File: src/rtl/rtf65002_mdu_pkg.sv
`default_nettype none
// ============================================================================
//  Module   : rtf65002_mdu_pkg
//  Purpose  : Shared definitions for the RTF65002 multiply/divide unit:
//             operation encodings, the sequencer state enumeration and
//             small opcode-decoding helpers used by the core decoder.
//  Ports    : none (package)
//  Revision : 1.0  initial release
// ============================================================================
package rtf65002_mdu_pkg;

   localparam logic [2:0] OP_MULU = 3'b000;
   localparam logic [2:0] OP_MULS = 3'b001;
   localparam logic [2:0] OP_DIVU = 3'b010;
   localparam logic [2:0] OP_DIVS = 3'b011;
   localparam logic [2:0] OP_MODU = 3'b100;
   localparam logic [2:0] OP_MODS = 3'b101;

   typedef enum logic [2:0] {
      ST_IDLE = 3'd0,
      ST_MUL  = 3'd1,
      ST_DIV  = 3'd2,
      ST_FIX  = 3'd3,
      ST_DONE = 3'd4
   } mdu_state_t;

   function automatic logic op_is_mul(input logic [2:0] op);
      return (op == OP_MULU) || (op == OP_MULS);
   endfunction

   function automatic logic op_is_div(input logic [2:0] op);
      return (op == OP_DIVU) || (op == OP_DIVS) ||
             (op == OP_MODU) || (op == OP_MODS);
   endfunction

   function automatic logic op_is_legal(input logic [2:0] op);
      return op_is_mul(op) || op_is_div(op);
   endfunction

   // Odd encodings of the legal ops are the signed variants.
   function automatic logic op_is_signed(input logic [2:0] op);
      return op_is_legal(op) && op[0];
   endfunction

endpackage
`default_nettype wire

File: src/rtl/rtf65002_mdu.sv
`default_nettype none
// ============================================================================
//  Module   : rtf65002_mdu
//  Purpose  : Sequential multiply / divide unit. Radix-2 shift-add multiply
//             and restoring radix-2 divide on operand magnitudes, one bit per
//             cycle, followed by a sign-fix cycle and a DONE strobe cycle.
//  Params   : WID   operand width (even, >= 8)
//  Ports    : clk    clock, rising edge
//             rst_n  asynchronous active-low reset
//             ld     start pulse, sampled only while idle
//             op     operation select (see package)
//             a, b   multiplicand/dividend, multiplier/divisor
//             busy   high from the cycle after an accepted ld through DONE
//             done   single-cycle completion strobe
//             prod   2*WID product (multiply ops)
//             q, r   quotient / remainder (divide and modulo ops)
//             dbz    divide by zero flag of the last operation
//             ovf    signed divide overflow flag of the last operation
//  Revision : 1.0  initial release
// ============================================================================
module rtf65002_mdu
   import rtf65002_mdu_pkg::*;
#(
   parameter int WID = 32
)(
   input  logic             clk,
   input  logic             rst_n,
   input  logic             ld,
   input  logic [2:0]       op,
   input  logic [WID-1:0]   a,
   input  logic [WID-1:0]   b,
   output logic             busy,
   output logic             done,
   output logic [2*WID-1:0] prod,
   output logic [WID-1:0]   q,
   output logic [WID-1:0]   r,
   output logic             dbz,
   output logic             ovf
);

   localparam int             CW       = $clog2(WID) + 1;
   localparam logic [WID-1:0] MOST_NEG = {1'b1, {(WID-1){1'b0}}};
   localparam logic [2*WID-1:0] ONE2   = {{(2*WID-1){1'b0}}, 1'b1};

   // Conditional two's-complement negation; narrower values are passed
   // zero-extended and only the low half of the result is used.
   function automatic logic [2*WID-1:0] cneg(input logic [2*WID-1:0] x,
                                             input logic             en);
      return en ? (~x + ONE2) : x;
   endfunction

   mdu_state_t       state, state_nxt;
   logic [2:0]       op_r;
   logic [2*WID-1:0] sr;          // {acc/remainder, multiplier/dividend->quotient}
   logic [WID-1:0]   mag_b;
   logic [CW-1:0]    cnt;
   logic             neg_q;       // negate product / quotient in FIX
   logic             neg_r;       // negate remainder in FIX
   logic             dbz_p;
   logic             ovf_p;
   logic             ill_p;

   logic             start;
   logic             sgn_in;
   logic             div_in;
   logic             b_zero;
   logic             last_iter;
   logic [2*WID-1:0] a_cond;
   logic [2*WID-1:0] b_cond;
   logic [WID:0]     mul_sum;
   logic [WID:0]     div_hi;
   logic [WID:0]     div_diff;
   logic             div_ge;
   logic [2*WID-1:0] prod_fix;
   logic [2*WID-1:0] q_fix;
   logic [2*WID-1:0] r_fix;
   logic             unused_bits;

   assign start     = (state == ST_IDLE) && ld;
   assign sgn_in    = op_is_signed(op);
   assign div_in    = op_is_div(op);
   assign b_zero    = (b == '0);
   assign last_iter = (cnt == CW'(WID - 1));

   // Operand magnitudes; the most-negative value maps to 2**(WID-1),
   // which still fits as an unsigned WID-bit magnitude.
   assign a_cond = cneg({{WID{1'b0}}, a}, sgn_in & a[WID-1]);
   assign b_cond = cneg({{WID{1'b0}}, b}, sgn_in & b[WID-1]);

   // Shift-add step: add multiplicand when the current multiplier bit is
   // set, then shift the whole register right including the carry-out.
   assign mul_sum = {1'b0, sr[2*WID-1:WID]} + (sr[0] ? {1'b0, mag_b} : '0);

   // Restoring step: partial remainder shifted left by one with the next
   // dividend bit. It is always below 2*mag_b, so a successful subtract
   // leaves a value that fits in WID bits.
   assign div_hi   = sr[2*WID-1:WID-1];
   assign div_ge   = (div_hi >= {1'b0, mag_b});
   assign div_diff = div_hi - {1'b0, mag_b};

   assign prod_fix = cneg(sr, neg_q);
   assign q_fix    = cneg({{WID{1'b0}}, sr[WID-1:0]}, neg_q);
   assign r_fix    = cneg({{WID{1'b0}}, sr[2*WID-1:WID]}, neg_r);

   assign unused_bits = ^{a_cond[2*WID-1:WID], b_cond[2*WID-1:WID],
                          q_fix[2*WID-1:WID], r_fix[2*WID-1:WID], div_diff[WID]};

   assign busy = (state != ST_IDLE);
   assign done = (state == ST_DONE);

   // ------------------------------------------------------------------
   // Sequencer
   // ------------------------------------------------------------------
   always_ff @(posedge clk or negedge rst_n) begin
      if (!rst_n) state <= ST_IDLE;
      else        state <= state_nxt;
   end

   always_comb begin
      state_nxt = state;
      case (state)
         ST_IDLE: begin
            if (ld) begin
               if (!op_is_legal(op) || (div_in && b_zero)) state_nxt = ST_FIX;
               else if (op_is_mul(op))                     state_nxt = ST_MUL;
               else                                        state_nxt = ST_DIV;
            end
         end
         ST_MUL:  if (last_iter) state_nxt = ST_FIX;
         ST_DIV:  if (last_iter) state_nxt = ST_FIX;
         ST_FIX:  state_nxt = ST_DONE;
         ST_DONE: state_nxt = ST_IDLE;
         default: state_nxt = ST_IDLE;
      endcase
   end

   // ------------------------------------------------------------------
   // Datapath
   // ------------------------------------------------------------------
   always_ff @(posedge clk or negedge rst_n) begin
      if (!rst_n) begin
         op_r  <= '0;
         sr    <= '0;
         mag_b <= '0;
         cnt   <= '0;
         neg_q <= 1'b0;
         neg_r <= 1'b0;
         dbz_p <= 1'b0;
         ovf_p <= 1'b0;
         ill_p <= 1'b0;
      end else if (start) begin
         op_r  <= op;
         mag_b <= b_cond[WID-1:0];
         cnt   <= '0;
         neg_q <= sgn_in & (a[WID-1] ^ b[WID-1]);
         neg_r <= sgn_in & a[WID-1];
         dbz_p <= div_in & b_zero;
         ovf_p <= sgn_in & div_in & (a == MOST_NEG) & (b == '1);
         ill_p <= !op_is_legal(op);
         // On divide by zero the raw dividend is parked for the remainder.
         sr    <= (div_in && b_zero) ? {{WID{1'b0}}, a}
                                     : {{WID{1'b0}}, a_cond[WID-1:0]};
      end else if (state == ST_MUL) begin
         sr  <= {mul_sum, sr[WID-1:1]};
         cnt <= cnt + 1'b1;
      end else if (state == ST_DIV) begin
         sr  <= div_ge ? {div_diff[WID-1:0], sr[WID-2:0], 1'b1}
                       : {div_hi[WID-1:0],   sr[WID-2:0], 1'b0};
         cnt <= cnt + 1'b1;
      end
   end

   // Result registers load on the FIX->DONE edge, so they change exactly
   // as done rises and then hold until the next operation completes.
   always_ff @(posedge clk or negedge rst_n) begin
      if (!rst_n) begin
         prod <= '0;
         q    <= '0;
         r    <= '0;
         dbz  <= 1'b0;
         ovf  <= 1'b0;
      end else if (state == ST_FIX) begin
         prod <= '0;
         q    <= '0;
         r    <= '0;
         dbz  <= 1'b0;
         ovf  <= 1'b0;
         if (!ill_p) begin
            if (op_is_mul(op_r)) begin
               prod <= prod_fix;
            end else if (dbz_p) begin
               q   <= '1;
               r   <= sr[WID-1:0];
               dbz <= 1'b1;
            end else begin
               q   <= q_fix[WID-1:0];
               r   <= r_fix[WID-1:0];
               ovf <= ovf_p;
            end
         end
      end
   end

endmodule
`default_nettype wire

File: config.mk
export PLATFORM = asap7
export DESIGN_NAME = rtf65002_mdu
export DESIGN_NICKNAME = d
export VERILOG_FILES = /design/src/rtl/rtf65002_mdu_pkg.sv /design/src/rtl/rtf65002_mdu.sv
export SDC_FILE = /design/constraint.sdc
export NUM_CORES = 1
export LEC_CHECK = 0
export BUFFER_PORTS_ARGS = -buffer_cell BUFx4_ASAP7_75t_R
export CORE_UTILIZATION = 66
export CORNER = BC
export DETAILED_ROUTE_END_ITERATION = 16
export PLACE_DENSITY = 0.91
export SYNTH_ARGS = -nofsm -noshare
export SYNTH_HDL_FRONTEND = slang
export SYNTH_SLANG_ARGS = --single-unit
export TNS_END_PERCENT = 10
File: constraint.sdc
# times in ps, capacitances in fF
create_clock -name clk -period 780 [get_ports clk]
set_input_delay 78 -clock clk [delete_from_list [all_inputs] [get_ports clk]]
set_output_delay 78 -clock clk [all_outputs]
set_load 5 [all_outputs]
; After elaboration in Yosys (flattened, before gate mapping)
; Index checks and enable logic that the tools add are counted.
[totals]
register_bits = 243
out_inout_bits = 132
elab_cells = 104
[op_classes]
n_addsub = 8
magnitude_cmp = 1
eq_ne = 15
mux = 33
bitwise_logic = 13
n_reduce_logical = 19
[op_table]
columns = cell, count
row1 = $mux W64, 7
row2 = $mux W32, 12
row3 = $add A32 B1 Y32 const B, 4
row4 = $not A32 Y32, 4
row5 = $add A64 B1 Y64 const B, 1
row6 = $eq A32 B32 Y1 const B, 2
row7 = $not A64 Y64, 1
row8 = $add A32 B32 Y33, 1
row9 = $ge A33 B32 Y1, 1
row10 = $logic_not A32 Y1, 1
row11 = $sub A32 B32 Y32, 1
row12 = $mux W6, 3
row13 = $eq A3 B2 Y1 const B, 4
row14 = $eq A3 B1 Y1 const B, 3
row15 = $eq A3 B3 Y1 const B, 3
row16 = $logic_not A3 Y1, 3
row17 = $pmux W3 S3, 1
row18 = $and A1 B1 Y1, 7
row19 = $logic_or A1 B1 Y1, 7
row20 = $add A6 B1 Y6 const B, 1
row21 = $eq A6 B5 Y1 const B, 1
row22 = $mux W1, 6
row23 = $mux W3, 2
row24 = $reduce_bool A3 Y1, 2
row25 = 8 further kinds, 11

; Logic depth before layout (Yosys ltp)
; Gate-level depths: netlist (run 1).
[logic_depth]
ltp_word = 10
mapped_depth = 17
depth_no_buf = 12

; Worst setup path before layout (run 1)
; OpenSTA, ideal clock, no wires.
[synth_timing]
path_kind = flip-flop to flip-flop
from = register sr[0]
to = register sr[61]
setup_ps = 14.6
arrival_ps = 408.0
t_required_ps = 765.4
path_slack_ps = 357.4
stages_incl_launch_ff = 18
path_buffers = 5
synth_period_minus_slack_ps = 422.6
cell_sequence = DFFASRHQNx1 > BUFx2 > BUFx2 > BUFx2 > BUFx2 > BUFx2 > OR3x1 > FAx1 > INVx1 > AO21x1 > OA33x2 > AOI22x1 > OA222x2 > AO32x1 > AO21x1 > XOR2x2 > AO21x1 > OA21x2
[synth_via]
elab_chain_len = 4
[synth_rtl]
columns = item, line_no
row1 = "start, declared", rtf65002_mdu.sv:54  ; logic [2*WID-1:0] sr;
row2 = "start signal, assigned", rtf65002_mdu.sv:161  ; sr <= (div_in && b_zero) ? {{WID{1'b0}}, a}
row3 = "start signal, assigned", rtf65002_mdu.sv:164  ; sr <= {mul_sum, sr[WID-1:1]};
row4 = "start signal, assigned", rtf65002_mdu.sv:167  ; sr <= div_ge ? {div_diff[WID-1:0], sr[WID-2:0], 1'b1}
row5 = $mux W32, rtf65002_mdu.sv:92  ; assign mul_sum = {1'b0, sr[2*WID-1:WID]} + (sr[0] ? {1'b0, mag_b} : '0);
row6 = $add A32 B32 Y33, rtf65002_mdu.sv:92
row7 = $mux W64, rtf65002_mdu.sv:163  ; end else if (state == ST_MUL) begin
row8 = $mux W64, rtf65002_mdu.sv:151  ; end else if (start) begin
; No other way between the ends.
; A chain may end at the register's enable or synchronous reset.

; Final worst setup path (run 1)
[layout_timing]
from = register state[2]
to = register r[7]
[layout_via]
elab_chain_len = 1
[layout_rtl]
columns = item, line_no
row1 = "start, declared", rtf65002_mdu.sv:52  ; mdu_state_t state, state_nxt;
row2 = "start signal, assigned", rtf65002_mdu.sv:116  ; else state <= state_nxt;
row3 = $eq A3 B2 Y1, rtf65002_mdu.sv:182  ; end else if (state == ST_FIX) begin
row4 = "end signal, assigned", rtf65002_mdu.sv:193  ; r <= sr[WID-1:0];
row5 = "end signal, assigned", rtf65002_mdu.sv:197  ; r <= r_fix[WID-1:0];
row6 = "end, declared", rtf65002_mdu.sv:36  ; output logic [WID-1:0] r,
; No other way between the ends.

==> reports/qor.yml, run 1 <==
status: "complete, no violations"
finalCritPeriodShare_pct: 63.1
postCtsSetupBuffers: 0
grt.total_usage_pct: 17.1
cts_tree: "built"
drv_slew: 0
crit_arrival_ps: 541
syn_avg_cell_area_sq_um: 0.131
insertedDiodeCount: 0
place.gp.congestion: 0.646
yosysWarnings: 1
coreArea_sq_um: 460
die_area_sq_um: 558
postSynthCellCount: 2356
crit_path_frequent_cell: "INVx1"
path_cells: "INVx1, OR3x1, BUFx3, INVx2, AND3x1, NAND2x1, OA222x2, INVx1"
ys_ff_latch: 242
clk_pin_slew_ps: 18
path_class: "flop to flop"
tightest_slew_ps: 300
cts_buffers: 14
wl_m3_um: 3900
hold_slack_ps: 19.1
path_buf_inv: 4
grt_max_degree: 103
grt_overflow: 0
peakVddDrop_v: 0.00814
async_flop_share_pct: 100
cts_max_level: 1
wl_per_cell_um: 2.94
cts_buffer_depth: 3
setup_violations: 0
layout-drive-gt1-share_pct: 38.3
io_buffers: 201
end_kind: "flop"
first_global_vias: 21670
nets: 2711
hp-class: "input port to async pin"
drt-total-wl_um: 8240
relSlewSlack_pct: 6.17
ys_types: 41
clk_latency_ps: 67
cts_sinks: 242
io-pin-count: 202
hold_violations: 0
wirelength_m2_um: 2400
grt_pass1_wl_um: 12200
rrSetupSlack_ps: 288
cts_hold_buf: 0
cts_resized: 0
multiInputGateArea_sq_um: 192
finalCriticalPeriod_ps: 492
tns_ps: 0
synthesis.area_sq_um: 309
rows: 79
routed_via_density: 8.81
crit_fanout: 80
layout_common_cells: "256 x INVx1, 242 x DFFASRHQNx1, 242 x TIEHIx1"
post-dp-hpwl_um: 6270
clock_skew_ps: 8.67
worstPathRequired_ps: 828
nFillCells: 2095
rsz0062_at_grt: "no"
r2r_start: "state[2]"
synthFlopType: "DFFASRHQNx1"
crit_family: "simple AND/OR/NAND/NOR gates"
cap_viol_max_count: 0
num_vias: 24722
die_h_um: 23.6
antenna_left: 0
crit_slowest_cell: "INVx2"
crit_path_start_kind: "flop"
clock.fmax_mhz: 2030
start_util_pct: 67.2
drc_errors: 0
root_buffer: "BUFx8"
r2r_cells: 8
r2r_end: "r[7]"
die_w_um: 23.6
yosysSeqAreaShare_pct: 29.7
slowest_delay_ps: 107
ff_latch_area_sq_um: 91.7
leakage_uw: 0.199
firstDrtPassIters: 4
powerDensity_nw_per_um2: 14400
syn_to_final_growth_pct: 9.45
wl_m4_um: 1710
final_common_cell: "INVx1"
drt-initial-drc-count: 793
-- how the worst max path moves through the flow --
stage,start,end,cells past startpoint
2_1_floorplan,sr[0],sr[61],17
3_5_place_dp,state[2],r[16],8
3_3_place_gp,state[2],r[23],8
6_report,state[2],r[7],8
4_1_cts,state[2],r[30],8
5_1_grt,state[2],r[8],8
-- kinds of logic after synthesis --
group,after synthesis,synth area share (%)
AOI/OAI and AO/OA,714,26.8
xor gates and xnor gates,295,15.3
adders and majority gates,33,1.45
buffers and inverters,441,8.00
DFF,242,29.7
other,1,0.0142
and+or+nand+nor,630,18.7
-- area by class of cell --
cell class	instances	area share, %
timing repair buffer	210	6.33
clock buffer	20	1.62
clock inverter	4	0.177
multi-input combinational	1672	56.9
tie	242	3.13
inverter	257	3.33
sequential	242	27.2
tap	158	1.36
-- registers in the layout (all words and copies together) (netlist names) --
signal / cells
q: 32
op_r: 2
ovf: 1
ill_p: 1
dbz_p: 1
state: 3
prod: 64
sr: 64
r: 32
cnt: 6
mag_b: 32
neg_q: 1
dbz: 1
ovf_p: 1
neg_r: 1
-- synth_stat cells, types with 51 or more instances --
library cell	number	area share [%]
AND2x2	173	4.9
AO22x1	53	2.3
XOR2x2	69	3.6
INVx1	257	3.6
BUFx2	183	4.3
OA211x2	51	1.9
NAND2x1	76	2.2
AOI21x1	52	2.0
AO21x1	233	6.6
DFFASRHQNx1	242	30
OR3x1	70	2.0
NOR2x1	77	2.2
XNOR2x2	225	12
OA21x2	109	3.6
AND3x1	85	2.4
-- metrics by stage --
step           total power [uW]  cells  cell area, sq um  worst slack [ps]  utilization, %
3_5_place_dp               4410   2781               332               302            72.2
6_report                   4860   2805               338               288            73.5
4_1_cts                    4790   2805               338               299            73.5
2_1_floorplan              3920   2597               319               357               -
5_1_grt                    4950   2805               338               285            73.5
3_3_place_gp               4360   2781               332               323            72.2
-- per-layer routing --
layer  global-route usage (%)  share of wire [%]
M6                          0                  0
M4                       7.07                 21
M2                       40.6                 29
M5                       2.75                2.7
M3                       33.8                 47
M7                      0.110              0.061
-- power by group --
part	internal, uW	leakage [uW]	switching, uW	total (uW)
sequential	706	0.0269	402	1110
combinational	1810	0.166	1560	3380
clock	202	0.00574	171	373
(Power assumes the default switching activity.)
==> run 2, diff against run 1 <==
- ABC_AREA: not set -> 1
- CORE_UTILIZATION: 66 -> 62
- PLACE_DENSITY: 0.91 -> 0.86
- clock period: 780 -> 500 ps (I/O delays scaled with it)
==> run 2 against run 1 <==
  * The flow now finishes with violations (negative hold slack)
  * Count of clock-buffer cells in the layout increased by 1
  * Clock skew increased by 0.92 ps
  * Design area is 12% higher
  * Synthesized area up 12%
  * Non-clock buffer count is 16 higher
  * Die area increased by 17%
  * First-iteration DRC count is 0.76% higher
  * Routed wire length rose by 15%
  * Critical path depth up 4
  * Via count is 14% higher
  * Global-route usage about the same
  * Largest cell class unchanged
==> reports/qor.yml, run 2 <==
layout-drive-gt1-share_pct: 20.0
crit_arrival_ps: 465
synth.area.top_cells: "DFFASRHQNx1 27%, NOR2x1 9.7%, NAND2x1 8.2%"
tightest_slew_ps: 233
synth_top_area_cell: "DFFASRHQNx1"
ys_types: 41
wl_per_cell_um: 2.75
clock_skew_ps: 9.59
drt-initial-drc-count: 799
setup_violations: 0
syn_to_final_growth_pct: 9.32
async_flop_share_pct: 100
place.gp.congestion: 0.669
rsz0062_at_grt: "no"
cts_buffer_depth: 3
violations: "negative hold slack"
synthFlopType: "DFFASRHQNx1"
clk_latency_ps: 67
grt_overflow: 0
yosysWarnings: 1
finalCritPeriodShare_pct: 81.8
fin_area_sq_um: 377
cts_sinks: 242
finalCriticalPeriod_ps: 409
yosysSeqAreaShare_pct: 26.6
drc_errors: 0
clockPowerShare_pct: 6.5
peakVddDrop_v: 0.00748
final_common_cell: "INVx1"
p_comb_share_pct: 74.6
grt.total_usage_pct: 17.1
power_switching_uw: 4640
path_class: "flop to flop"
drv_slew: 0
place_inst: 3419
drt-total-wl_um: 9470
antenna_left: 0
nets: 3334
post-dp-hpwl_um: 7590
p_sw_share_pct: 53.2
clock.fmax_mhz: 2450
cap_viol_max_count: 0
reg_top3: "prod: 64 flops, sr: 64 flops"
die_h_um: 25.6
tns_ps: 0
synthTopCellsByCount: "457 x INVx1, 382 x NOR2x1, 322 x NAND2x1, 242 x DFFASRHQNx1, 227 x AO21x1"
coreArea_sq_um: 553
cts_max_level: 1
yosysMostFrequentCell: "INVx1"
synthesis.area_sq_um: 345
syn_avg_cell_area_sq_um: 0.118
io-pin-count: 202
ys_ff_latch: 242
place_area_sq_um: 371
p_total_uw: 8720
firstDrtPassIters: 4
layout_common_cells: "455 x INVx1, 381 x NOR2x1, 322 x NAND2x1"
post_layout_nonfiller_instances: 3444
routed_via_density: 8.15
netlist.area_leader.share_pct: 26.6
grt_pass1_wl_um: 14000
io_buffers: 201
postCtsSetupBuffers: 0
first_global_vias: 24946
hold_violations: 2
postSynthCellCount: 2932
clk_pin_slew_ps: 15
root_buffer: "BUFx8"
num_vias: 28067
hp-class: "input port to async pin"
powerDensity_nw_per_um2: 23100
rows: 87
leakage_uw: 0.206
intPower_uw: 4080
die_area_sq_um: 654
crit_fanout: 35
insertedDiodeCount: 0
hold_slack_ps: -3.25
power_frac_seq_pct: 18.9
end_kind: "flop"
cts_tree: "built"
start_util_pct: 62.3
cts_buffers: 14
grt_max_degree: 105
worstPathRequired_ps: 556
relSlewSlack_pct: 27.2
status: "finished with violations"
die_w_um: 25.6
crit_path_start_kind: "flop"
==> run 2: cell type report <==
| class | instances | area, sq um |
|---|---|---|
| repair buffers | 226 | 22.9 |
| fillers | 2793 | 176 |
| inverters | 475 | 21.1 |
| well taps | 174 | 5.07 |
| multi-input cells | 2061 | 220 |
| flip-flops and latches | 242 | 91.7 |
| clock buffers | 21 | 5.28 |
| tie cells | 242 | 10.6 |
| clock inverters | 3 | 0.365 |
==> run 2: metal layers <==
metal  track usage (%)  share of wire [%]  vias to the layer above  wire [um]
M7              0.0172                  0                        -          0
M6               0.155               0.15                        0         14
M5                3.08                3.4                       14        319
M4                7.91                 20                      293       1920
M3                33.7                 47                     3050       4440
M2                39.3                 29                    14786       2780
M1                   -                  -                     9924          -
==> run 2: worst paths after layout <==
path	start	to	slack, ps	cells after the start
worst max-delay path	sr[33]	sr[36]	91	12
worst min-delay path	rst_n	dbz	-3	2
worst max register to register	sr[33]	sr[36]	91	12
worst min register to register	q[19]	q[19]	40	1
max in group asynchronous	rst_n	sr[34]	349	3
min in group clk	op[2]	op_r[2]	7	2
==> run 2: per-stage QoR <==
| stage | worst slack, ps | utilization [%] |
|---|---|---|
| floorplan | 202 | - |
| global placement | 132 | 67.1 |
| detailed placement | 120 | 67.1 |
| CTS | 119 | 68.1 |
| global route | 87.6 | 68.1 |
| finish | 91.2 | 68.1 |
==> run 2: kinds of logic (layout without fill, tap and decap cells) <==
kind of cell    count (synthesis)  after routing  share of synthesized area [%]
flops                         242            242                           26.6
xor+xnor                      181            181                           8.44
buf+inv                       628            725                           9.65
simple gates                 1031           1031                           27.8
other cells                     1            242                         0.0127
compound gates                844            844                           27.3
fa+ha+maj                       5              5                          0.233
==> run 2: worst max-delay path, cell delays in order, from the launching register on <==
cell and delay, ps:
DFFASRHQNx1 81, INVx1 43, NOR2x1 21, AOI21x1 23
AOI21x1 14, OAI21x1 23, NAND2x2 11, AOI21x1 19
NOR2x2 47, NAND2x1 43, NOR2x1 15, OAI21x1 16
OAI21x1 10
==> run 2: what timing repair did <==
| item | in CTS | in global routing |
|---|---|---|
| endpoints found under the hold margin | 3 | 0 |
| hold buffers | 1 | 0 |
| resized for setup | 0 | 0 |
==> run 2: power by group through the flow <==
stage / combinational (uW) / sequential (uW) / clock, uW
finish: 6500 / 1650 / 567
global route: 6670 / 1660 / 587
CTS: 6400 / 1630 / 567
detailed placement: 6380 / 1650 / 0
global placement: 6300 / 1640 / 0
floorplan: 5690 / 1380 / 0
==> run 3, diff against run 2 <==
- ABC_AREA: 1 -> 0
- clock period: 500 -> 410 ps (I/O delays scaled with it)
==> run 3 against run 2 <==
  * The run still ends with negative hold slack unresolved
  * Worst hold slack got worse by 0.75 ps
  * Die area decreased by 9.6%
  * Clock skew shrank 2.2 ps
  * Final cell count fell by 15%
  * Routed wire length fell by 11%
  * Critical path depth is 1 lower
  * Fmax is 5.0% higher
  * Power rose by 7.7%
  * Flip-flop and latch count is the same
  * Global-route usage down 0.30 points
  * Critical path type unchanged
  * Largest cell class unchanged
  * Largest power group unchanged
==> reports/qor.yml, run 3 (synthesis results as in run 1) <==
status: "finished with violations"
violations: "negative hold slack"
insertedDiodeCount: 0
crit_fanout: 69
finalCritPeriodShare_pct: 94.9
hp-class: "input port to async pin"
crit_arrival_ps: 438
cts_tree: "built"
slowest_delay_ps: 58
grtUsagem3_pct: 32.7
wl_per_cell_um: 2.90
cts_max_level: 1
firstDrtPassIters: 7
die_area_sq_um: 591
first_global_vias: 22204
hold_violations: 1
crit_path_frequent_cell: "AO21x1"
finalCriticalPeriod_ps: 389
hold_slack_ps: -4.01
cts_sinks: 242
drv_slew: 0
crit_family: "compound AO/OA/AOI/OAI gates"
clk_pin_slew_ps: 13
rows: 82
p_total_uw: 9390
cts_buffers: 15
crit_slowest_cell: "DFFASRHQNx1"
setup_violations: 0
layout-drive-gt1-share_pct: 40.7
rsz0062_at_grt: "no"
peakVddDrop_v: 0.0102
powerDensity_nw_per_um2: 27100
grt_overflow: 0
clock.fmax_mhz: 2570
path_class: "flop to flop"
grt_max_degree: 94
path_cells: "BUFx6f, NOR2x1, XNOR2x2, AO32x1, AND2x2, AO31x2, AO21x1, AO21x1, AO21x1, XOR2x2, AO221x1"
drc_errors: 0
cap_viol_max_count: 0
layout_common_cells: "256 x INVx1, 242 x DFFASRHQNx1, 242 x TIEHIx1"
start_util_pct: 62.7
grt_use_m4_pct: 6.61
worstPathRequired_ps: 459
cts_buffer_depth: 3
clk_latency_ps: 68
clock_skew_ps: 7.35
drt-total-wl_um: 8470
leakage_uw: 0.207
num_vias: 25475
final_common_cell: "INVx1"
grt_pass1_wl_um: 12600
cts_resized: 0
root_buffer: "BUFx8"
setup_ws_ps: 20.7
tightest_slew_ps: 304
drt-initial-drc-count: 744
nets: 2815
top_usage_layer: "M2"
path_buf_inv: 1
end_kind: "flop"
post_layout_nonfiller_instances: 2915
place.gp.congestion: 0.655
io_buffers: 201
place_inst: 2880
routed_via_density: 8.74
io-pin-count: 202
die_w_um: 24.3
reg_top3: "prod: 64 flops, sr: 64 flops"
syn_to_final_growth_pct: 12.5
grt.total_usage_pct: 16.8
die_h_um: 24.3
grt_util_m2_pct: 40.0
coreArea_sq_um: 493
tns_ps: 0
post-place-ws_ps: 28.8
crit_path_start_kind: "flop"
antenna_left: 0
post-dp-hpwl_um: 6680
relSlewSlack_pct: 4.97
[run 3: cell types whose count changed in the layout (fill, tap and decap cells not counted), sizes merged, moves of 86 or more]
cell,before,now
OAI21,220,28
XOR2,158,69
BUF,247,333
NOR2,390,77
AOI21,164,52
INV,478,260
XNOR2,23,226
NAND2,335,76
[run 3: power by group]
group	internal [uW]	total (uW)	switching (uW)
clock	362	700	338
combinational	3560	6870	3310
sequential	1340	1820	478
total	5270	9390	4120
[run 3: through the flow]
stage | util, % | area (sq um)
finish | 70.5 | 347
global route | 70.5 | 347
CTS | 70.4 | 347
detailed placement | 69.1 | 340
global placement | 69.1 | 340
floorplan | - | 319
[run 3: layout make-up]
class                      count  area (sq um)
multi-input combinational   1672           192
fill                        2421           145
sequential                   242          91.7
timing repair buffer         313          30.5
inverter                     257          11.3
tie                          242          10.6
clock buffer                  20          5.16
tap                          164          4.78
clock inverter                 5         0.962
[run 3: timing repair]
item                                   CTS  global route
endpoints found under the hold margin   10             3
setup buffers                            0             0
hold buffers                             7             3
[run 3: per-layer routing]
metal	routed length [um]	share of wire, %
M2	2560	30
M3	3930	46
M4	1700	20
M5	265	3.1
M6	9	0.11
M7	0	0
[run 3: path summary, 6_finish.rpt]
kind                       slack [ps]  startpoint  cells after the start       end
max in group asynchronous         254       rst_n                      3    sr[21]
min reg2reg                        39     prod[3]                      1   prod[3]
min                                -4       rst_n                      2    sr[60]
min in group clk                  0.5          ld                      3  state[1]
max reg2reg                        21       sr[0]                     11    sr[60]
max                                21       sr[0]                     11    sr[60]
[run 3: worst reg2reg max path, delay by kind of cell (launching register included)]
family                    cells  stage delay (ps)
AOI/OAI and AO/OA             6              135
and+or+nand+nor               2               94
DFF                           1               58
xor gates and xnor gates      2               54
buffers and inverters         1               32
